[src/rtl/rr_dispatcher.sv]
// Round-robin 1->N work dispatcher with a one-item output register.
// Rotating one-hot priority skips consumers whose dest_en bit is clear.
module rr_dispatcher #(
    parameter int N  = 4,
    parameter int DW = 8
) (
    input  logic          clk,
    input  logic          rst_n,
    input  logic          enable,
    input  logic [N-1:0]  dest_en,
    input  logic          in_valid,
    input  logic [DW-1:0] in_data,
    output logic          in_ready,
    output logic [N-1:0]  out_valid,
    output logic [DW-1:0] out_data,
    input  logic [N-1:0]  out_ready,
    output logic          busy
);

    typedef enum logic {IDLE, HOLD} state_e;

    state_e        state_q;
    logic [N-1:0]  ptr_q;
    logic [N-1:0]  ptr_d;
    logic [N-1:0]  out_valid_q;
    logic [DW-1:0] out_data_q;

    logic [N-1:0]  mask;
    logic [N-1:0]  masked;
    logic [N-1:0]  sel_m;
    logic [N-1:0]  sel_u;
    logic [N-1:0]  sel;
    logic          out_fire;
    logic          accept;

    // Bits at or above ptr first; fall back to lowest enabled bit on wrap.
    assign mask   = ~(ptr_q - N'(1));
    assign masked = dest_en & mask;
    assign sel_m  = masked & (~masked + N'(1));
    assign sel_u  = dest_en & (~dest_en + N'(1));
    assign sel    = (|masked) ? sel_m : sel_u;
    assign ptr_d  = {sel[N-2:0], sel[N-1]};

    assign out_fire = |(out_valid_q & out_ready);
    assign in_ready = rst_n & enable & (|dest_en)
                    & ((state_q == IDLE) | out_fire);
    assign accept   = in_valid & in_ready;

    always_ff @(posedge clk) begin
        if (!rst_n) begin
            state_q     <= IDLE;
            ptr_q       <= N'(1);
            out_valid_q <= '0;
            out_data_q  <= '0;
        end else if (accept) begin
            state_q     <= HOLD;
            ptr_q       <= ptr_d;
            out_valid_q <= sel;
            out_data_q  <= in_data;
        end else begin
            if (out_fire) begin
                state_q     <= IDLE;
                out_valid_q <= '0;
            end
            if (!enable && state_q == IDLE) begin
                ptr_q <= N'(1);
            end
        end
    end

    assign out_valid = out_valid_q;
    assign out_data  = out_data_q;
    assign busy      = (state_q == HOLD);

endmodule

[config.mk]
export PLATFORM = asap7
export DESIGN_NAME = rr_dispatcher
export DESIGN_NICKNAME = d
export VERILOG_FILES = /design/src/rtl/rr_dispatcher.sv
export SDC_FILE = /design/constraint.sdc
export NUM_CORES = 1
export LEC_CHECK = 0
export ABC_CLOCK_PERIOD_IN_PS = 315
export BUFFER_PORTS_ARGS = -buffer_cell BUFx2_ASAP7_75t_R
export CAP_MARGIN = 15
export CORE_MARGIN = 1
export CORE_UTILIZATION = 55
export CORNER = BC
export DETAILED_ROUTE_END_ITERATION = 10
export GPL_TIMING_DRIVEN = 0
export HOLD_SLACK_MARGIN = 8.0
export PLACE_DENSITY = 0.94
export SYNTH_ARGS = -nofsm -noshare
export SYNTH_HDL_FRONTEND = slang
export SYNTH_SLANG_ARGS = --single-unit
export TNS_END_PERCENT = 30
[constraint.sdc]
# times in ps, capacitances in fF
create_clock -name clk -period 315 [get_ports clk]
set_clock_uncertainty 15 [all_clocks]
set_input_delay 0 -clock clk [delete_from_list [all_inputs] [get_ports clk]]
set_output_delay 0 -clock clk [all_outputs]
set_load 1 [all_outputs]
==> qor.csv, run 1 <==
stage;metric;value;unit
status;status;finished, final reports clean;
finish;stdcell_count;245;
sta;tightest_slew;36.0;ps
worst_hold_path;hp-class;in2reg;
floorplan;pin_count;34;
global_routing;grt_max_degree;11;
sta;fin_setup_tns;0;ps
routing;viasPerCell;6.02;
routing;post-route-drc-count;0;
routing;ant_nets;0;
sta;post-route-min-period;225;ps
routing;wl_per_cell;1.69;µm
place;dpl.hpwl;224;µm
worst_setup_path;crit_chain;BUFx6f -> AND3x1 -> XNOR2x1 -> OR2x2 -> AO21x1 -> AND5x1 -> BUFx2 -> AO21x2 -> BUFx2;
finish;num_antenna_cells;0;
worst_setup_path;end_kind;flip-flop;
finish;layout-drive-gt1-share;0.632;
clock_tree;cts_sinks;17;
worst_setup_path;slowest_stage;DFFHQNx1;
clock_tree;clk_pin_slew;23;ps
routing;wl;415;µm
sta;slew_viol_final;0;
routing;first_iter_violations;20;
place;port_buffers;32;
worst_setup_path;crit_path_start;ptr_q[0];
floorplan;die_h;7.02;µm
sta;timing_hold_violations_final;0;
clock_tree;cts_resized;0;
sta;min_period_over_period;0.714;
worst_setup_path;critPathMaxFanout;7;
logic_synthesis;ys_ff_latch;17;
clock_tree;clock_latency;34;ps
floorplan;start_util;0.574;
clock_tree;clock_path_buffers;2;
logic_synthesis;ys_types;30;
routing;vias;1475;
pwr;vdd_ir_drop_max;4.57;mV
logic_synthesis;syn_area_per_cell;0.122;µm²
finish;fin_area;21.8;µm²
global_routing;overflow;0;
logic_synthesis;synth_area_leaders;DFFHQNx1, OA211x2, AND3x1;
sta;setup_viol;0;
worst_setup_path;critPathMaxStageDelay;42;ps
clock_tree;cts-root-buf;BUFx2;
worst_setup_path;critPathArrivalTime;237;ps
clock_tree;cts_setup_buffers;0;
clock_tree;htreeDepth;1;
pwr;p_leak;14.4;nW
logic_synthesis;syn_nets;134;
logic_synthesis;seq_area_frac_synth;0.358;
finish;area_growth;57.6;%
finish;nFillCells;82;
worst_hold_path;hp-start;rst_n;
place;gp_congestion;0.538;
worst_setup_path;start_kind;flip-flop;
finish;utilization;0.904;
logic_synthesis;netlist_instances;114;
place;place_area;17.2;µm²
clock_tree;cts_tree;done;
sta;max_freq;4450;MHz
worst_setup_path;critPathKind;reg2reg;
logic_synthesis;syn_area;13.9;µm²
worst_setup_path;path_common_cell;BUFx2;
logic_synthesis;synth_top_cell_by_area;DFFHQNx1;
run;cap_viol_max_count;0;
place;dp.cells;182;
sta;rsz0062_at_grt;no;
finish;nNetsFinal;230;
floorplan;coreArea;24.1;µm²
floorplan;rows;18;
floorplan;die-area;49.3;µm²
global_routing;grt_pass1_wl;710;µm
worst_setup_path;rr_startpoint;ptr_q[0];
global_routing;grt_use_total;0.113;
logic_synthesis;netlist.area_leader.share;0.358;
worst_setup_path;cp_data_required_time;327;ps
sta;slew_headroom;0.888;
pwr;power_density;8620;nW/µm²
routing;drtPass1Iterations;2;
floorplan;die_x;7.02;µm
global_routing;grt_pass1_vias;1489;
clock_tree;cts-buffers-inserted;3;
logic_synthesis;synth_warnings;1;
## registers in the layout (all words and copies together), names as in the netlist
signal	cells
out_data	8
ptr_q	4
out_valid	4
busy	1
## logic make-up (layout without fill, tap and decap cells)
group / Yosys count / count (layout) / share of synthesized area
flops: 17 / 17 / 0.358
buf+inv: 26 / 121 / 0.109
xor+xnor: 2 / 2 / 0.0242
simple gates: 34 / 34 / 0.232
compound gates: 35 / 35 / 0.277
## synth_stat cells
library cell and number:
OR4x1 1, OAI21x1 1, AO22x1 1, DFFHQNx1 17, AND2x2 3, INVx2 2, NAND2x1 5, NOR2x1 3
OR2x2 4, NAND3x1 1, XNOR2x1 1, AND5x1 1, OA31x2 1, AO22x2 1, OA211x2 10, AOI21x1 1
OR3x4 1, AND4x1 1, BUFx2 2, AO32x1 1, AO21x1 11, AND2x4 1, BUFx3 2, OA21x2 4
AO21x2 3, OAI22x1 1, XNOR2x2 1, INVx1 18, BUFx6f 2, AND3x1 13
## worst max-delay path, delay by kind of cell, from the launching register on
kind | cells | cell delay (ps)
simple gates | 3 | 71
buf+inv | 3 | 44
flops | 1 | 42
compound gates | 2 | 25
xor+xnor | 1 | 19
## routing by layer
layer	wire length, µm	track usage	vias to the layer above
M1	-	-	576
M2	136	0.216	776
M3	217	0.260	109
M4	49	0.0413	14
M5	12	0.0258	0
M6	0	0	0
M7	0	0	-
## through the flow
stage	hold slack (ps)	setup slack (ps)	power [mW]
final	9.63	90.1	0.188
after global routing	9.77	85.7	0.192
after CTS	8.27	94.0	0.186
after detailed placement	7.59	111	0.130
after global placement	7.55	112	0.129
after floorplan	-3.92	117	0.118
## cell type report
| cell class | instances | area, µm² | area share |
|---|---|---|---|
| Multi-Input combinational cell | 71 | 7.38 | 0.338 |
| Timing Repair Buffer | 91 | 6.63 | 0.304 |
| Sequential cell | 17 | 4.96 | 0.227 |
| Tap cell | 36 | 1.05 | 0.0481 |
| Inverter | 20 | 0.904 | 0.0414 |
| Buffer | 6 | 0.612 | 0.0281 |
| Clock buffer | 4 | 0.292 | 0.0134 |
## timing repair
item / 4_1_cts / 5_1_grt
setup endpoints to repair: 0 / 0
endpoints found under the hold margin: 17 / 0
hold buffers: 59 / 0
## final timing paths
check	cells past startpoint	to	slack [ps]
max	9	out_valid[2]	90
min	5	ptr_q[3]	10
max reg2reg	9	out_valid[2]	90
min reg2reg	3	out_valid[3]	44
## power by group
part / switching [mW] / internal (mW) / leakage, nW
sequential: 0.00187 / 0.0857 / 2.75
clock: 0.0277 / 0.0170 / 0.174
combinational: 0.0234 / 0.0323 / 11.4
total: 0.0530 / 0.135 / 14.4
## placed cells by master, fill, tap and decap left out, types with 2 or more instances in the layout
master    synthesis  routed
BUFx2             2      97
INVx1            18      18
DFFHQNx1         17      17
AND3x1           13      13
AO21x1           11      11
OA211x2          10      10
NAND2x1           5       5
OR2x2             4       4
OA21x2            4       4
NOR2x1            3       3
AND2x2            3       3
AO21x2            3       3
INVx2             2       2
BUFx3             2       2
BUFx6f            2       2
(Power assumes the default switching activity.)
==> inputs of run 2 (changes only) <==
ABC_AREA = 1   (was not set)
ABC_CLOCK_PERIOD_IN_PS = 205   (was 315)
CORE_UTILIZATION = 48   (was 55)
PLACE_DENSITY = 0.86   (was 0.94)
clock period = 205 ps   (was 315 ps; I/O delays follow)
==> run 2 against run 1 <==
  * Final cell count up 14%
  * Sequential cell count unchanged
  * Sequential share of layout area down 3.0 points
  * Die area up 23%
  * Clock-buffer cell count unchanged
  * First-iteration DRC count down 10%
  * Sequential power up 54%
  * Register-to-register slack worse by 82 ps
  * Final area up 15%
  * Routed wire length down 9.6%
  * Largest power group unchanged
==> qor.csv, run 2 <==
stage;metric;value;unit;change
worst_setup_path;critPathKind;reg2reg;;
place;dp.cells;208;;+14%
sta;tightest_slew;44.2;ps;+8.20 ps
worst_setup_path;rr_worst_depth;9;;unchanged
clock_tree;cts_tree;done;;
place;place_area;19.6;µm²;+14%
logic_synthesis;seq_area_frac_synth;0.308;;-0.0499
worst_setup_path;regToRegEndpoint;out_valid[2];;
global_routing;grt_pass1_wl;646;µm;-9.0%
global_routing;grt_use_total;0.0842;;-0.0285
pwr;power_density;13000;nW/µm²;+51%
sta;max_freq;5070;MHz;+14%
finish;largest_reg_flops;8;;unchanged
routing;ant_nets;0;;unchanged
logic_synthesis;synth_area_leaders;DFFHQNx1, NOR2x1, AOI21x1;;
logic_synthesis;synth_top_cell_by_area;DFFHQNx1;;
worst_hold_path;min_to;out_data[4];;
routing;vias;1438;;-2.5%
finish;final_cell_mix;BUFx2, NOR2x1, INVx1, DFFHQNx1, NAND2x1;;
global_routing;overflow;0;;unchanged
worst_setup_path;cp_data_required_time;217;ps;-111 ps
sta;post-route-min-period;197;ps;-27.6 ps
logic_synthesis;syn_area_per_cell;0.119;µm²;-1.9%
floorplan;pin_count;34;;unchanged
run;cap_viol_max_count;0;;unchanged
routing;drtPass1Iterations;2;;unchanged
logic_synthesis;syn_nets;155;;+16%
clock_tree;cts-buffers-inserted;3;;unchanged
global_routing;grt_pass1_vias;1544;;+3.7%
logic_synthesis;async_flop_share;0;;unchanged
worst_setup_path;crit_buf_inv;3;;unchanged
clock_tree;htreeDepth;1;;unchanged
logic_synthesis;synth_warnings;1;;unchanged
sta;timing_hold_violations_final;0;;unchanged
clock_tree;cts-root-buf;BUFx2;;
floorplan;die_x;7.79;µm;+11%
worst_setup_path;path_common_cell;BUFx2;;
finish;fin_area;25.1;µm²;+15%
floorplan;die_h;7.79;µm;+11%
worst_setup_path;critPathMaxFanout;6;;-1
clock_tree;clock_latency;33;ps;about the same
place;dp_slack;8.19;ps;-102 ps
routing;viasPerCell;5.14;;-15%
finish;final_common_cell;BUFx2;;
logic_synthesis;ys_ff_latch;17;;unchanged
finish;nNetsFinal;259;;+13%
worst_setup_path;critPathMaxStageDelay;37;ps;-5 ps
finish;stdcell_count;280;;+14%
sta;min_period_over_period;0.963;;+0.249
pwr;p_leak;15.7;nW;+8.9%
finish;area_growth;56.0;%;
routing;wl;375;µm;-9.6%
sta;fin_ws;7.61;ps;-82.4 ps
floorplan;rows;21;;+3
worst_setup_path;critPathArrivalTime;209;ps;-28 ps
worst_setup_path;regToRegSetupSlack;8;ps;-82 ps
place;dpl.hpwl;238;µm;+5.9%
routing;first_iter_violations;18;;-10%
worst_setup_path;crit_chain;BUFx2 -> NAND3x1 -> AND2x2 -> NOR2x2 -> OAI21x1 -> NAND3x1 -> BUFx2 -> AOI21x1 -> BUFx2;;
worst_setup_path;start_kind;flip-flop;;
sta;slew_viol_final;0;;unchanged
floorplan;die-area;60.7;µm²;+23%
status;status;finished, final reports clean;;
logic_synthesis;syn_area;16.1;µm²;+16%
place;gp_congestion;0.482;;-10%
routing;post-route-drc-count;0;;unchanged
global_routing;grt_max_degree;11;;unchanged
worst_setup_path;slowest_stage;DFFHQNx1;;
floorplan;coreArea;32.5;µm²;+34%
logic_synthesis;netlist_instances;135;;+18%
worst_setup_path;end_kind;flip-flop;;
clock_tree;clk_pin_slew;23;ps;about the same
clock_tree;cts_sinks;17;;unchanged
routing;wl_per_cell;1.34;µm;-21%
finish;layout-drive-gt1-share;0.521;;-0.111
sta;fin_setup_tns;0;ps;unchanged
worst_hold_path;hp-class;in2reg;;
clock_tree;clock_path_buffers;2;;unchanged
sta;slew_headroom;0.862;;-0.0256
floorplan;start_util;0.496;;-0.0777
worst_setup_path;path_delay_family;simple AND/OR/NAND/NOR gates;;
place;port_buffers;31;;-3.1%
worst_setup_path;rr_startpoint;ptr_q[0];;
pwr;vdd_ir_drop_max;7.15;mV;+57%
logic_synthesis;synth_common_cells;INVx1, NOR2x1, DFFHQNx1, NAND2x1, AOI21x1;;
logic_synthesis;synth_top_flop_cell;DFFHQNx1;;
finish;utilization;0.774;;-0.130
worst_hold_path;hp-start;in_data[4];;
logic_synthesis;netlist.area_leader.share;0.308;;-0.0499
worst_hold_path;min_path_cells;7;;+2
sta;setup_viol;0;;unchanged
logic_synthesis;ys_types;24;;-20%
finish;num_antenna_cells;0;;unchanged
-- run 2: cell count changes in the layout (fill, tap and decap cells not counted), moves of 5 or more --
cell	delta
NOR2x1	+21
OAI21x1	+6
AOI21x1	+11
AND3x1	-13
INVx1	+5
OA211x2	-9
BUFx2	+5
NAND2x1	+8
-- run 2: cell families (layout without fill, tap and decap cells) --
| kind of cell | count (synthesis) | in the layout | share of synthesized area |
|---|---|---|---|
| and+or+nand+nor | 50 | 50 | 0.313 |
| AOI/OAI and AO/OA | 35 | 35 | 0.248 |
| DFF | 17 | 17 | 0.308 |
| xor gates and xnor gates | 1 | 1 | 0.00996 |
| buffers and inverters | 32 | 135 | 0.121 |
-- run 2: worst max-delay path by stage --
stage            startpoint      endpoint  depth (start not counted)
2_1_floorplan  out_valid[3]   out_data[6]                          7
6_report           ptr_q[0]  out_valid[2]                          9
3_3_place_gp   out_valid[3]   out_data[6]                          7
4_1_cts            ptr_q[0]  out_valid[2]                          9
5_1_grt        out_valid[2]  out_valid[1]                         10
3_5_place_dp   out_valid[3]   out_data[6]                          7
-- run 2: layer usage --
layer / GRT usage / vias up / part of all wire / routed length (µm)
M7: 0 / - / 0 / 0
M6: 0 / 0 / 0 / 0
M5: 0.0276 / 0 / 0.032 / 12
M4: 0.0280 / 17 / 0.075 / 28
M3: 0.199 / 56 / 0.52 / 196
M2: 0.152 / 741 / 0.37 / 138
M1: - / 624 / - / -
-- run 2: worst reg2reg max path, stage by stage, from the launching register on --
cell and delay (ps):
DFFHQNx1 37, BUFx2 22, NAND3x1 19, AND2x2 20, NOR2x2 14, OAI21x1 13, NAND3x1 8, BUFx2 18
AOI21x1 9, BUFx2 14
-- run 2: cell type report --
class                      count  area, µm²
multi-input combinational     86       9.24
fill                         153       7.35
timing repair buffer          99       7.25
sequential                    17       4.96
inverter                      27       1.28
tap                           42       1.22
buffer                         5      0.700
clock buffer                   4      0.452
-- run 2: power by group --
group / internal (mW) / total [mW] / switching, mW
clock network: 0.0527 / 0.0948 / 0.0421
registers: 0.132 / 0.135 / 0.00372
logic: 0.0478 / 0.0957 / 0.0480
-- run 2: timing repair --
action                                  CTS  global route
hold buffers                             66             0
endpoints found under the setup margin    0            10
gates resized for setup                   0             3
endpoints found under the hold margin    17             0
setup buffers                             0             2
-- run 2: metrics by stage --
stage                     power (mW)  hold WS [ps]
after floorplan                0.189         -20.4
after global placement         0.208         -3.72
after detailed placement       0.209         -3.28
after CTS                      0.323          9.92
after global routing           0.334          11.2
final                          0.326          10.7
==> inputs of run 3 (changes only) <==
REMOVE_ABC_BUFFERS = 1   (was not set)
==> run 3 against run 2 <==
  * Final area down 2.8%
  * Power down 9.6%
  * Sequential share of layout area is 0.64 points higher
  * Final cell count shrank 1.1%
  * Hold slack improved by 0.70 ps
  * Die area unchanged
  * Utilization shrank 2.2 points
  * First-iteration DRC count grew 120%
  * Worst setup slack worse by 3.0 ps
  * Non-clock buffer count fell by 3
==> qor.csv, run 3 (synthesized netlist as in run 2, its figures left out) <==
stage;metric;value;unit;change
status;status;finished, final reports clean;;
sta;min_period_over_period;0.977;;+0.0145
worst_setup_path;end_kind;flip-flop;;
clock_tree;cts_tree;done;;
routing;viasPerCell;5.16;;+0.45%
worst_hold_path;hp-start;in_data[7];;
floorplan;rows;21;;unchanged
floorplan;start_util;0.496;;unchanged
worst_setup_path;regToRegSetupSlack;5;ps;-3 ps
finish;final_common_cell;BUFx2;;
worst_setup_path;rr_startpoint;out_valid[1];;
sta;slew_headroom;0.690;;-0.172
worst_hold_path;min_to;out_data[7];;
finish;nFillCells;153;;unchanged
global_routing;overflow;0;;unchanged
sta;holdWs;11.4;ps;+0.703 ps
finish;num_antenna_cells;0;;unchanged
pwr;vdd_ir_drop_max;8.10;mV;+13%
sta;tightest_slew;99.2;ps;+55.0 ps
sta;slew_viol_final;0;;unchanged
pwr;power_density;12100;nW/µm²;-7.0%
finish;seqCellArea;4.97;µm²;+0.29%
floorplan;die-area;60.7;µm²;unchanged
worst_setup_path;rr_worst_depth;8;;-1
worst_setup_path;crit_chain;OAI22x1 -> NOR2x1 -> AOI21x1 -> NAND2x2 -> BUFx3 -> NOR2x1 -> BUFx2 -> NOR2x2;;
place;port_buffers;33;;+6.5%
routing;post-route-drc-count;0;;unchanged
worst_setup_path;path_common_cell;NOR2x1;;
floorplan;coreArea;32.5;µm²;unchanged
sta;rsz0062_at_grt;yes;;
routing;ant_nets;0;;unchanged
routing;drtPass1Iterations;4;;+2
finish;final_cell_mix;BUFx2, INVx1, NOR2x1, DFFHQNx1, NAND2x1;;
floorplan;pin_count;34;;unchanged
routing;wl;348;µm;-7.2%
worst_setup_path;start_kind;flip-flop;;
run;cap_viol_max_count;0;;unchanged
clock_tree;clock_path_buffers;2;;unchanged
worst_setup_path;slowest_stage;DFFHQNx1;;
worst_hold_path;min_path_cells;7;;unchanged
floorplan;die_h;7.79;µm;unchanged
routing;wl_per_cell;1.26;µm;-6.2%
floorplan;die_x;7.79;µm;unchanged
clock_tree;htreeDepth;1;;unchanged
global_routing;grt_max_degree;19;;+8
finish;largest_reg_flops;8;;unchanged
routing;vias;1429;;-0.63%
worst_setup_path;cp_data_required_time;216;ps;about the same
worst_setup_path;path_delay_family;simple AND/OR/NAND/NOR gates;;
finish;multi_input_area;9.19;µm²;-0.63%
sta;timing_hold_violations_final;0;;unchanged
clock_tree;clock_latency;33;ps;about the same
place;place_area;19.0;µm²;-2.8%
routing;first_iter_violations;40;;+22
worst_setup_path;critPathMaxStageDelay;44;ps;+7 ps
finish;fin_area;24.4;µm²;-2.8%
sta;fin_setup_tns;0;ps;unchanged
global_routing;grt_use_total;0.0770;;-0.00722
pwr;p_leak;14.7;nW;-5.9%
global_routing;grt_pass1_wl;601;µm;-7.0%
worst_setup_path;critPathArrivalTime;212;ps;+3 ps
worst_hold_path;hp-class;in2reg;;
worst_setup_path;crit_buf_inv;2;;-1
clock_tree;cts-buffers-inserted;3;;unchanged
sta;post-route-min-period;200;ps;+2.97 ps
worst_setup_path;critPathMaxFanout;14;;+8
clock_tree;cts-root-buf;BUFx2;;
place;dpl.hpwl;233;µm;-1.7%
clock_tree;clk_pin_slew;23;ps;about the same
global_routing;grt_pass1_vias;1568;;+1.6%
sta;setup_viol;0;;unchanged
finish;area_growth;51.5;%;
finish;layout-drive-gt1-share;0.506;;-0.0146
worst_setup_path;regToRegEndpoint;out_data[6];;
place;gp_congestion;0.510;;+5.7%
sta;max_freq;4990;MHz;-1.5%
worst_setup_path;critPathKind;reg2reg;;
finish;nNetsFinal;256;;-1.2%
clock_tree;cts_sinks;17;;unchanged
==> run 3: cell type report <==
type / count / share of cell area
well taps: 42 / 0.0502
flip-flops and latches: 17 / 0.204
clock buffers: 4 / 0.0120
inverters: 27 / 0.0514
repair buffers: 101 / 0.306
multi-input cells: 86 / 0.377
==> run 3: power breakdown <==
group / switching, mW / internal (mW) / total [mW] / leakage, nW
registers: 0.00442 / 0.132 / 0.136 / 2.77
clock network: 0.0407 / 0.0261 / 0.0668 / 0.174
logic: 0.0461 / 0.0455 / 0.0916 / 11.8
total: 0.0912 / 0.203 / 0.295 / 14.7
==> run 3: worst max-delay path by stage <==
| stage | start | end | cells past startpoint |
|---|---|---|---|
| floorplan | out_valid[3] | out_data[6] | 6 |
| global placement | out_valid[3] | out_data[6] | 6 |
| detailed placement | out_valid[3] | out_data[6] | 6 |
| CTS | out_valid[3] | out_data[7] | 7 |
| global route | out_valid[2] | out_data[6] | 8 |
| finish | out_valid[1] | out_data[6] | 8 |
==> run 3: metal layers <==
metal / vias up / global-route usage / routed length (µm)
M1: 618 / - / -
M2: 741 / 0.125 / 110
M3: 55 / 0.187 / 195
M4: 15 / 0.0343 / 29
M5: 0 / 0.0254 / 12
M6: 0 / 0 / 0
M7: - / 0 / 0
==> run 3: per-stage QoR <==
stage	power (mW)	std cells	utilization	setup WS, ps
floorplan	0.183	130	-	17.5
global placement	0.204	205	0.586	11.3
detailed placement	0.206	205	0.586	7.75
CTS	0.292	274	0.741	4.69
global route	0.303	277	0.752	-1.60
finish	0.295	277	0.752	4.64
==> run 3: repair_timing <==
| action | in CTS | in global routing |
|---|---|---|
| hold endpoints to repair | 17 | 0 |
| resized for setup | 0 | 1 |
| endpoints found under the setup margin | 0 | 8 |
| hold buffers | 65 | 0 |
| setup buffers | 0 | 3 |
==> run 3: worst min-delay path: cells and delay by family <==
kind	cells	cell delay [ps]
buffers and inverters	5	60
and+or+nand+nor	2	13
